File: src/rtl/bus_arbiter_pkg.sv
// Shared definitions for the bus arbiter slice: master count, index width,
// FSM state type and the default grant-hold limit.
package bus_arbiter_pkg;

    localparam int NUM_MASTERS            = 8;
    localparam int IDX_W                  = 3;
    localparam int DEFAULT_TIMEOUT_CYCLES = 255;
    localparam int HOLD_CNT_W             = 8;

    typedef enum logic [1:0] {
        ST_IDLE    = 2'd0,
        ST_GRANT   = 2'd1,
        ST_RELEASE = 2'd2
    } arb_state_t;

endpackage : bus_arbiter_pkg

File: src/rtl/bus_arbiter_hold_timer.sv
// arb_hold_timer: counts cycles a grant has been held and flags when the
// configured limit is reached. Used only when BUS_ARBITER_TIMEOUT_EN is defined.
module arb_hold_timer
    import bus_arbiter_pkg::*;
#(
    parameter int CNT_W = HOLD_CNT_W
) (
    input  logic             clk,
    input  logic             rst,
    input  logic             clear,
    input  logic             enable,
    input  logic [CNT_W-1:0] limit,
    output logic             expired
);

    logic [CNT_W-1:0] count_reg;
    logic [CNT_W-1:0] count_next;

    // count_reg holds the number of completed grant cycles before the current
    // one, so the limit is reached when the cycle now in progress is number 'limit'.
    assign expired = ((CNT_W+1)'(count_reg) + (CNT_W+1)'(1)) >= (CNT_W+1)'(limit);

    always_comb begin
        count_next = count_reg;
        if (clear) begin
            count_next = '0;
        end else if (enable && !expired) begin
            count_next = count_reg + CNT_W'(1);
        end
    end

    always_ff @(posedge clk or posedge rst) begin
        if (rst) begin
            count_reg <= '0;
        end else begin
            count_reg <= count_next;
        end
    end

endmodule : arb_hold_timer

File: src/rtl/bus_arbiter.sv
// Non-preemptive 8-master bus arbiter fed by an external priority encoder.
// Optional grant-hold timeout with master masking under BUS_ARBITER_TIMEOUT_EN.
module bus_arbiter
    import bus_arbiter_pkg::*;
#(
    parameter int TIMEOUT_CYCLES = DEFAULT_TIMEOUT_CYCLES
) (
    input  logic                   clk,
    input  logic                   rst,
    input  logic [NUM_MASTERS-1:0] req,
    output logic [NUM_MASTERS-1:0] req_masked,
    input  logic [IDX_W:0]         enc,
    output logic [NUM_MASTERS-1:0] gnt,
    output logic                   gnt_valid,
    output logic [IDX_W-1:0]       gnt_idx,
    output logic                   timeout_err
);

    if (TIMEOUT_CYCLES < 1 || TIMEOUT_CYCLES > 255) begin : g_bad_timeout
        $error("bus_arbiter: TIMEOUT_CYCLES must be in 1..255");
    end

    arb_state_t             state_reg, state_next;
    logic [IDX_W-1:0]       owner_reg, owner_next;
    logic [NUM_MASTERS-1:0] gnt_reg, gnt_next;
    logic                   gnt_valid_reg, gnt_valid_next;
    logic [IDX_W-1:0]       gnt_idx_reg, gnt_idx_next;
    logic                   timeout_err_reg, timeout_err_next;

    logic [NUM_MASTERS-1:0] enc_onehot;
    logic [NUM_MASTERS-1:0] owner_onehot;
    logic                   enc_hit;
    logic                   owner_req;
    logic                   timer_expired;
    logic                   timeout_fire;

    for (genvar gi = 0; gi < NUM_MASTERS; gi++) begin : g_decode
        assign enc_onehot[gi]   = (enc[IDX_W-1:0] == IDX_W'(gi));
        assign owner_onehot[gi] = (owner_reg == IDX_W'(gi));
    end

    // The encoding is only trusted if the indexed master is still requesting
    // (and not masked); a stale encoder output must not produce a grant.
    assign enc_hit      = enc[IDX_W] && |(enc_onehot & req_masked);
    assign owner_req    = |(owner_onehot & req);
    assign timeout_fire = (state_reg == ST_GRANT) && owner_req && timer_expired;

`ifdef BUS_ARBITER_TIMEOUT_EN
    logic [NUM_MASTERS-1:0] mask_reg;
    logic [NUM_MASTERS-1:0] mask_next;

    for (genvar gi = 0; gi < NUM_MASTERS; gi++) begin : g_mask
        assign mask_next[gi] = (mask_reg[gi] & req[gi]) | (timeout_fire & owner_onehot[gi]);
    end

    always_ff @(posedge clk or posedge rst) begin
        if (rst) begin
            mask_reg <= '0;
        end else begin
            mask_reg <= mask_next;
        end
    end

    assign req_masked = req & ~mask_reg;

    arb_hold_timer #(
        .CNT_W (HOLD_CNT_W)
    ) u_hold_timer (
        .clk     (clk),
        .rst     (rst),
        .clear   (state_reg != ST_GRANT),
        .enable  (state_reg == ST_GRANT),
        .limit   (HOLD_CNT_W'(TIMEOUT_CYCLES)),
        .expired (timer_expired)
    );
`else
    assign req_masked    = req;
    assign timer_expired = 1'b0;
`endif

    always_comb begin
        state_next       = state_reg;
        owner_next       = owner_reg;
        gnt_next         = gnt_reg;
        gnt_valid_next   = gnt_valid_reg;
        gnt_idx_next     = gnt_idx_reg;
        timeout_err_next = 1'b0;

        case (state_reg)
            ST_IDLE: begin
                if (enc_hit) begin
                    state_next     = ST_GRANT;
                    owner_next     = enc[IDX_W-1:0];
                    gnt_next       = enc_onehot;
                    gnt_valid_next = 1'b1;
                    gnt_idx_next   = enc[IDX_W-1:0];
                end
            end
            ST_GRANT: begin
                if (!owner_req || timeout_fire) begin
                    state_next       = ST_RELEASE;
                    gnt_next         = '0;
                    gnt_valid_next   = 1'b0;
                    gnt_idx_next     = '0;
                    timeout_err_next = timeout_fire;
                end
            end
            ST_RELEASE: begin
                state_next = ST_IDLE;
            end
            default: begin
                state_next     = ST_IDLE;
                gnt_next       = '0;
                gnt_valid_next = 1'b0;
                gnt_idx_next   = '0;
            end
        endcase
    end

    always_ff @(posedge clk or posedge rst) begin
        if (rst) begin
            state_reg       <= ST_IDLE;
            owner_reg       <= '0;
            gnt_reg         <= '0;
            gnt_valid_reg   <= 1'b0;
            gnt_idx_reg     <= '0;
            timeout_err_reg <= 1'b0;
        end else begin
            state_reg       <= state_next;
            owner_reg       <= owner_next;
            gnt_reg         <= gnt_next;
            gnt_valid_reg   <= gnt_valid_next;
            gnt_idx_reg     <= gnt_idx_next;
            timeout_err_reg <= timeout_err_next;
        end
    end

    assign gnt         = gnt_reg;
    assign gnt_valid   = gnt_valid_reg;
    assign gnt_idx     = gnt_idx_reg;
    assign timeout_err = timeout_err_reg;

endmodule : bus_arbiter
File: config.mk
export PLATFORM = ihp-sg13g2
export DESIGN_NAME = bus_arbiter
export DESIGN_NICKNAME = d
export VERILOG_FILES = /design/src/rtl/bus_arbiter_pkg.sv /design/src/rtl/bus_arbiter_hold_timer.sv /design/src/rtl/bus_arbiter.sv
export SDC_FILE = /design/constraint.sdc
export NUM_CORES = 1
export LEC_CHECK = 0
export BUFFER_PORTS_ARGS = -buffer_cell sg13g2_buf_2
export CORE_AREA = 20 20 83 86
export DETAILED_ROUTE_END_ITERATION = 8
export DIE_AREA = 0 0 103 106
export GPL_ROUTABILITY_DRIVEN = 0
export PLACE_DENSITY = 0.69
export SYNTH_ARGS = -nofsm -noshare
export SYNTH_HDL_FRONTEND = slang
export SYNTH_SLANG_ARGS = --single-unit
export TNS_END_PERCENT = 30
File: constraint.sdc
create_clock -name clk -period 1.7 [get_ports clk]
set_input_delay 0.51 -clock clk [delete_from_list [all_inputs] [get_ports clk]]
set_output_delay 0.51 -clock clk [all_outputs]
set_load 0.05 [all_outputs]
==> results of run 1 <==
==> critical path, cell delays in order <==
cell and delay, ns:
buf_2 0.09, mux2_1 0.18, mux4_1 0.19, and2_1 0.11, a21oi_2 0.13, buf_2 0.14
a21o_1 0.12
==> cell usage in the layout, fill, tap and decap left out <==
master / instances
a21o_1: 15
a21oi_2: 1
and2_1: 2
and3_1: 3
and4_1: 3
buf_1: 3
buf_2: 39
dfrbpq_1: 17
inv_1: 11
mux2_1: 5
mux4_1: 3
nand2_1: 3
nand2b_1: 2
nand3_1: 1
nand4_1: 3
nor2_1: 2
nor2b_1: 2
nor3_1: 3
o21ai_1: 1
or2_1: 1
tielo: 1
==> final timing paths <==
path,to,cells after the start
max,gnt[4],7
min reg2reg,state_reg[1],1
min,state_reg[1],1
max in group asynchronous,gnt_idx[1],3
max reg2reg,gnt[4],6
min in group asynchronous,gnt[0],2
==> per-layer routing <==
metal   track usage  up-vias
Metal1            -      379
Metal2       0.1237      318
Metal3      0.07373        6
Metal4            0        0
Metal5            0        -
==> cell type report <==
type	instances	area share
flip-flops and latches	17	0.4282
clock buffers	5	0.02332
tie cells	1	0.003731
repair buffers	37	0.1698
inverters	8	0.02239
clock inverters	3	0.008396
multi-input cells	50	0.3442
==> kinds of logic (layout without fill, tap and decap cells) <==
logic type | count (synthesis) | in the layout | share of synthesized area
AO/OA/AOI/OAI | 17 | 17 | 0.1304
buffers and inverters | 18 | 53 | 0.08066
flip-flops | 17 | 17 | 0.5072
other | 1 | 1 | 0.004420
multiplexers | 8 | 8 | 0.1249
AND/OR/NAND/NOR | 25 | 25 | 0.1525
==> power groups by stage <==
stage                     clock (mW)  combinational [mW]  sequential, mW
after global routing           0.177               0.515           0.803
after detailed placement           0               0.481           0.800
after global placement             0               0.478           0.800
after floorplan                    0               0.243           0.919
after CTS                      0.162               0.482           0.791
final                          0.156               0.475           0.789
==> stage by stage <==
step | util | setup WS, ns
finish | 0.5154 | 0.2935
global route | 0.5154 | 0.2380
CTS | 0.5154 | 0.2913
detailed placement | 0.4990 | 0.08908
global placement | 0.4990 | 0.1339
floorplan | - | 0.3670
==> run metrics, run 1 <==
share of the yosys chip area belonging to registers 0.5072; hold_sp state_reg[1]; final routed DRC violation total 0; width of the die 103 um; area share of the largest cell type after synthesis 0.5072; Final ANT Viol Nets 0; overall die area 10920 um^2; average footprint of a synthesized cell 19.09 um^2; HPWL Detailed 2740 um; Post-Synthesis Net Count 100; first-pass GRT wire length 5356 um; Post-synth top cells dfrbpq_1 (17), a21o_1 (15), buf_1 (9), inv_1 (8), mux2_1 (5); sequential share of power 0.555; critical path peak fanout 6; maximum number of pins on one net before global-route repair 9; Yosys top cell by area dfrbpq_1; clock sink count 17; number of placement rows 16; Max Used Layer Metal4; CTS Hold Buffers Added 0; final sum of negative setup slack 0 ns; Cell Count, Final, Fillers Out 121; switching part of the total power 0.3111; count of endpoints failing setup in the final report 0; combinational share of power 0.335; start point of the critical path enc[2]; total net switching power 442.0 uW; multi-input logic area 669.5 um^2; instance count of the mapped netlist 86; share of the cycle needed by the critical path after routing 0.8273; class of the tightest hold or removal check reg -> reg; Storage cell area 832.8 um^2; Critical Setup Path Class in -> reg; beginning of the worst register-to-register path owner_reg[1]; core box area 3774 um^2; commonest register cell after synthesis dfrbpq_1; number of design-rule violations left by the first detailed-router iteration 34; share of cells above drive strength 1 0.3306; clock share of power 0.110; Filler Cells Inserted 230; TAP cells 0; placed cell area 1883 um^2; placed instance count 113; number of global-route vias before repair 832; area of all placed cells without fillers 1945 um^2; netlist area before placement 1642 um^2; routed length per instance 27.93 um; PortBufs 33; Metal2 wire length 1872 um; Internal 978.9 uW; total inserted antenna cells 0; Layout Skew 0.007025 ns; total power of the final layout 1.421 mW; number of max-fanout violations in the final report 0; initial antenna violation count 0; highest achievable clock rate 711.0 MHz; count of synthesis-stage warnings from yosys 1; unrepaired setup endpoints after global routing no; sum of Metal4 wire segment lengths after detailed routing 33 um; max_cap viols 0; net count reported at finish 134; length of routed Metal3 wiring 1475 um; die extent in y 106 um; largest voltage drop on the vdd net 4.340 mV; status finished, final reports clean; count of vias placed by the detailed router 703; Syn-to-layout area delta 18.45%; TritonCTS clock tree built; buffers from clock root to sink, at most 2; H-tree Lvls 2; clock transition time at the flip-flop clock pins of the worst setup and hold paths 0.05 ns; final routed wirelength across all metal layers 3380 um; P_leak 121.4 nW; power density relative to cell area 730.6 nW/um^2; Post-CTS Setup Bufs 0; Fin. Hold Viols 0; number of pins with negative max-slew slack in the final report 0; top-level port count 35; Worst Tran Pin Value 0.2255 ns; Clk Latency, worst-skew pair 0.19 ns; slack of the worst reg-to-reg path 0.44 ns; Total Routing Usage GR 0.04749; worst slack on hold paths 0.2613 ns; per-cell via count in the routed design 5.810; data required time at the worst endpoint 1.77 ns; count of instances resized after the clock tree is built 0; Num CTS Buffers 5; Crit path arrival time 1.48 ns; post-route minimum period 1.406 ns; total global routing overflow 0; Detailed Routing Iterations Pass 1 4; distinct cell type count of the synthesized netlist 21; Critical Path Source Type input pin; dominant cells by area after synthesis dfrbpq_1 (51%), a21o_1 (12%), mux4_1 (7.0%); Yosys reg bits 17; Starting Density 0.4351; clock root buffer buf_2; flip-flop count of the largest register, all copies and words added 8; endpoint class of the critical path flop; dominant cell by count in the synthesized netlist dfrbpq_1; max_slew headroom 0.9101
Note: power is estimated with default switching activity, not from simulation.
==> inputs of run 2 (changes only) <==
==> constraint.sdc (replaced) <==
create_clock -name clk -period 1.45 [get_ports clk]
set_input_delay 0.435 -clock clk [delete_from_list [all_inputs] [get_ports clk]]
set_output_delay 0.435 -clock clk [all_outputs]
set_load 0.05 [all_outputs]
==> run 2 against run 1 <==
Compared with the run above:
- register-to-register slack worse by 0.11 ns
- count of clock-buffer cells in the layout unchanged
- via count up 3.4%
- clock power up 21%
- setup slack worse by 0.072 ns
- clock skew up 0.0072 ns
- hold slack better by 0.0017 ns
- flip-flop and latch count unchanged
- die area unchanged
- non-clock buffer count up 4
- cell count up 3.3%
- first-iteration DRC count up 21%
==> run metrics, run 2 (synthesis results as in run 1) <==
number of pins with negative max-slew slack in the final report 0 (unchanged); maximum number of pins on one net before global-route repair 9 (unchanged); Layout Skew 0.01423 ns (+0.007208 ns); H-tree Lvls 2 (unchanged); final routed wirelength across all metal layers 3421 um (+1.2%); TAP cells 0 (unchanged); Cell Count, Final, Fillers Out 125 (+3.3%); data required time at the worst endpoint 1.53 ns (-0.24 ns); placed instance count 117 (+3.5%); highest achievable clock rate 813.9 MHz; buffers from clock root to sink, at most 2 (unchanged); count of vias placed by the detailed router 727 (+3.4%); Worst Tran Pin Value 0.1813 ns (-0.04413 ns); overall die area 10920 um^2 (unchanged); Final ANT Viol Nets 0 (unchanged); clock sink count 17 (unchanged); total power of the final layout 1.690 mW (+19%); first-pass GRT wire length 5328 um (-0.52%); total global routing overflow 0 (unchanged); Total Routing Usage GR 0.04682 (-0.0006743); clock root buffer buf_2; count of endpoints failing setup in the final report 0 (unchanged); max_cap viols 0 (unchanged); power density relative to cell area 855.4 nW/um^2 (+17%); routed length per instance 27.37 um (-2.0%); flip-flop count of the largest register, all copies and words added 8 (unchanged); TritonCTS clock tree built; post-route minimum period 1.229 ns; Crit path arrival time 1.31 ns (-0.17 ns); top-level port count 35 (unchanged); status finished, final reports clean; Num CTS Buffers 5 (unchanged); share of cells above drive strength 1 0.3280 (-0.002579); count of instances resized after the clock tree is built 0 (unchanged); core box area 3774 um^2 (unchanged); number of design-rule violations left by the first detailed-router iteration 41 (+21%); placed cell area 1914 um^2 (+1.6%); Clk Latency, worst-skew pair 0.20 ns (about the same); Critical Path Source Type input pin; total inserted antenna cells 0 (unchanged); share of the cycle needed by the critical path after routing 0.8473; post-route core utilization 0.5236 (+0.008173); final sum of negative setup slack 0 ns (unchanged); top library cells by usage in the layout, fill and taps aside buf_2 (40), dfrbpq_1 (17), a21o_1 (15); die extent in y 106 um (unchanged); per-cell via count in the routed design 5.816 (+0.10%); HPWL Detailed 2835 um (+3.4%); net count reported at finish 138 (+3.0%); class of the tightest hold or removal check reg -> reg; area of all placed cells without fillers 1976 um^2 (+1.6%); Critical Setup Path Class in -> reg; width of the die 103 um (unchanged); initial antenna violation count 0 (unchanged); leading cell type in the layout, fill and taps excluded buf_2; critical path peak fanout 6 (unchanged); Syn-to-layout area delta 20.33%; number of max-fanout violations in the final report 0 (unchanged); number of global-route vias before repair 812 (-2.4%); clock transition time at the flip-flop clock pins of the worst setup and hold paths 0.05 ns (about the same); Post-CTS Setup Bufs 0 (unchanged); Starting Density 0.4351 (unchanged); Detailed Routing Iterations Pass 1 4 (unchanged); Fin. Hold Viols 0 (unchanged); final routed DRC violation total 0 (unchanged); max_slew headroom 0.9277 (+0.01760); number of placement rows 16 (unchanged); unrepaired setup endpoints after global routing no; PortBufs 33 (unchanged); P_leak 121.1 nW (-0.23%); largest voltage drop on the vdd net 5.027 mV (+16%); endpoint class of the critical path flop; CTS Hold Buffers Added 0 (unchanged)
-- run 2: cell types whose count changed in the layout (fill, tap and decap cells not counted), sizes merged --
cell | before | now
buf | 42 | 46
-- run 2: final cells by class --
type                    instances  area, um^2
clock buffers                   5       45.36
clock inverters                 3       16.33
fillers                       223        1798
inverters                       8       43.55
multi-input cells              50       669.5
flip-flops and latches         17       832.8
tie cells                       1       7.258
repair buffers                 41       361.1
-- run 2: report_power, final --
part / switching (mW) / internal [mW]
combinational: 0.346 / 0.232
clock: 0.113 / 0.0747
sequential: 0.0688 / 0.855
-- run 2: metal layers --
metal	wire length, um	GRT usage	up-vias
Metal4	63	0	0
Metal3	1497	0.07242	12
Metal5	0	0	-
Metal2	1860	0.1223	330
Metal1	-	-	385
-- run 2: per-stage QoR --
stage	worst slack [ns]	hold WS [ns]
finish	0.2214	0.2630
global placement	0.05099	0.2415
detailed placement	0.007656	0.2515
global route	0.1587	0.2848
floorplan	0.1920	0.2313
CTS	0.2113	0.2661
-- run 2: final timing paths --
kind | from | endpoint | slack, ns | depth (start not counted)
worst max-delay path | enc[2] | gnt[4] | 0.22 | 7
worst min-delay path | state_reg[1] | state_reg[1] | 0.26 | 1
worst max register to register | owner_reg[1] | gnt[4] | 0.33 | 6
worst min register to register | state_reg[1] | state_reg[1] | 0.26 | 1
max in group asynchronous | rst | gnt[4] | 0.70 | 3
min in group asynchronous | rst | gnt[6] | 0.52 | 2
-- run 2: worst max-delay path: stages --
cell,delay (ns)
buf_2,0.09
mux2_1,0.19
mux4_1,0.19
and2_1,0.10
a21oi_2,0.07
buf_2,0.12
a21o_1,0.12
==> inputs of run 3 (changes only) <==
--- a/config.mk
+++ b/config.mk
@@ -10,7 +10,7 @@
 export DETAILED_ROUTE_END_ITERATION = 8
 export DIE_AREA = 0 0 103 106
 export GPL_ROUTABILITY_DRIVEN = 0
-export PLACE_DENSITY = 0.69
+export PLACE_DENSITY = 0.72
 export SYNTH_ARGS = -nofsm -noshare
 export SYNTH_HDL_FRONTEND = slang
 export SYNTH_SLANG_ARGS = --single-unit
==> constraint.sdc (replaced) <==
create_clock -name clk -period 1.1 [get_ports clk]
set_input_delay 0.33 -clock clk [delete_from_list [all_inputs] [get_ports clk]]
set_output_delay 0.33 -clock clk [all_outputs]
set_load 0.05 [all_outputs]
==> run 3 against run 2 <==
Compared with the run above:
- critical endpoint is now gnt[0]
- non-clock buffer count up 20
- combinational power up 46%
- first-iteration DRC count up 9.8%
- sequential power increased by 32%
- setup slack got worse by 0.17 ns
- clock power grew 28%
- total power grew 37%
- routed wire length up 11%
- utilization grew 4.8 points
- clock skew decreased by 0.0073 ns
- register-to-register slack worse by 0.28 ns
==> run metrics, run 3 (synthesis results as in run 1) <==
share of cells above drive strength 1 0.3103 (-0.01766); max_slew headroom 0.9017 (-0.02602); sum of Metal4 wire segment lengths after detailed routing 29 um (-54%); Clk Latency, worst-skew pair 0.19 ns (about the same); max_cap viols 0 (unchanged); number of global-route vias before repair 913 (+12%); power density relative to cell area 1070 nW/um^2 (+25%); Filler Cells Inserted 214 (-4.0%); Post-CTS Setup Bufs 0 (unchanged); worst slack on hold paths 0.2731 ns (+0.01006 ns); first-pass GRT wire length 5882 um (+10%); number of buffer and inverter stages on the critical path 2 (unchanged); Worst Tran Pin Value 0.2466 ns (+0.06524 ns); number of max-fanout violations in the final report 0 (unchanged); Crit path max-delay family multiplexers; placed instance count 137 (+17%); number of pins with negative max-slew slack in the final report 0 (unchanged); per-cell via count in the routed design 5.593 (-3.8%); count of vias placed by the detailed router 811 (+12%); PortBufs 33 (unchanged); TAP cells 0 (unchanged); multi-input logic area 671.3 um^2 (+0.27%); largest voltage drop on the vdd net 5.589 mV (+11%); post-route core utilization 0.5716 (+0.04808); highest achievable clock rate 950.5 MHz; Storage cell area 834.6 um^2 (+0.22%); flip-flop count of the largest register, all copies and words added 8 (unchanged); clock root buffer buf_2; status finished, final reports clean; Critical Setup Path Class in -> reg; class of the tightest hold or removal check reg -> reg; net count reported at finish 158 (+14%); critical path peak fanout 8 (+2); length of routed Metal3 wiring 2040 um (+36%); cell-by-cell listing of the critical path buf_8, mux2_1, mux4_1, and2_2, a21oi_2, buf_8, a21o_1; TritonCTS clock tree built; Total Routing Usage GR 0.05096 (+0.004142); overall die area 10920 um^2 (unchanged); total inserted antenna cells 0 (unchanged); total global routing overflow 0 (unchanged); Max Used Layer Metal4; H-tree Lvls 2 (unchanged); number of design-rule violations left by the first detailed-router iteration 45 (+9.8%); data required time at the worst endpoint 1.17 ns (-0.36 ns); share of the cycle needed by the critical path after routing 0.9564; post-route worst setup slack 0.04792 ns (-0.1735 ns); clock sink count 17 (unchanged); unrepaired setup endpoints after global routing yes; P_leak 112.3 nW (-7.3%); post-route minimum period 1.052 ns; Critical Path Source Type input pin; cell occurring most often along the worst timing path buf_8; final routed wirelength across all metal layers 3796 um (+11%); core box area 3774 um^2 (unchanged); area of all placed cells without fillers 2157 um^2 (+9.2%); count of endpoints failing setup in the final report 0 (unchanged); initial antenna violation count 0 (unchanged); final routed DRC violation total 0 (unchanged); total power of the final layout 2.309 mW (+37%); CTS Hold Buffers Added 0 (unchanged); clock transition time at the flip-flop clock pins of the worst setup and hold paths 0.06 ns (about the same); delay of the slowest critical-path stage 0.19 ns (about the same); Syn-to-layout area delta 31.38%; Fin. Hold Viols 0 (unchanged); Cell Count, Final, Fillers Out 145 (+16%); maximum number of pins on one net before global-route repair 9 (unchanged); number of placement rows 16 (unchanged); leading cell type in the layout, fill and taps excluded buf_2; Starting Density 0.4351 (unchanged); Detailed Routing Iterations Pass 1 4 (unchanged); routed length per instance 26.18 um (-4.3%); top library cells by usage in the layout, fill and taps aside buf_2 (39), buf_1 (25), dfrbpq_1 (16); worst slack at placement -0.2119 ns (-0.2196 ns); HPWL Detailed 3214 um (+13%); width of the die 103 um (unchanged); Num CTS Buffers 5 (unchanged); placed cell area 2077 um^2 (+8.5%); die extent in y 106 um (unchanged); Crit path arrival time 1.12 ns (-0.19 ns); cell with the largest stage delay on the worst path mux4_1; final sum of negative setup slack 0 ns (unchanged); Final ANT Viol Nets 0 (unchanged); Metal2 wire length 1726 um (-7.2%); endpoint class of the critical path flop; Layout Skew 0.006963 ns (-0.007270 ns); top-level port count 35 (unchanged); buffers from clock root to sink, at most 2 (unchanged)
## run 3: cell count changes in the layout (fill, tap and decap cells not counted), sizes merged
cell,before,now
buf,46,66
## run 3: metal layers
metal	up-vias	track usage
Metal1	428	-
Metal2	373	0.1122
Metal3	10	0.09381
Metal4	0	0
Metal5	-	0
## run 3: what timing repair did
action	in CTS	in global routing
gates resized for setup	1	3
endpoints found under the setup margin	9	14
pin swaps	0	5
## run 3: area by class of cell
| class | instances | area share |
|---|---|---|
| clock buffers | 5 | 0.02103 |
| clock inverters | 3 | 0.007569 |
| inverters | 8 | 0.02103 |
| multi-input cells | 50 | 0.3112 |
| flip-flops and latches | 17 | 0.3869 |
| tie cells | 1 | 0.003364 |
| repair buffers | 61 | 0.2489 |
## run 3: worst paths after layout
kind	cells after the start	from	endpoint	slack [ns]
max	7	enc[2]	gnt[0]	0.05
min	1	state_reg[1]	state_reg[1]	0.27
max reg2reg	6	owner_reg[1]	gnt[0]	0.05
min reg2reg	1	state_reg[1]	state_reg[1]	0.27
max in group asynchronous	3	rst	gnt[0]	0.42
min in group asynchronous	2	rst	gnt[4]	0.37
## run 3: where the power goes
| part | internal [mW] | switching (mW) |
|---|---|---|
| logic | 0.363 | 0.485 |
| registers | 1.13 | 0.0903 |
| clock network | 0.0984 | 0.142 |
| total | 1.59 | 0.717 |
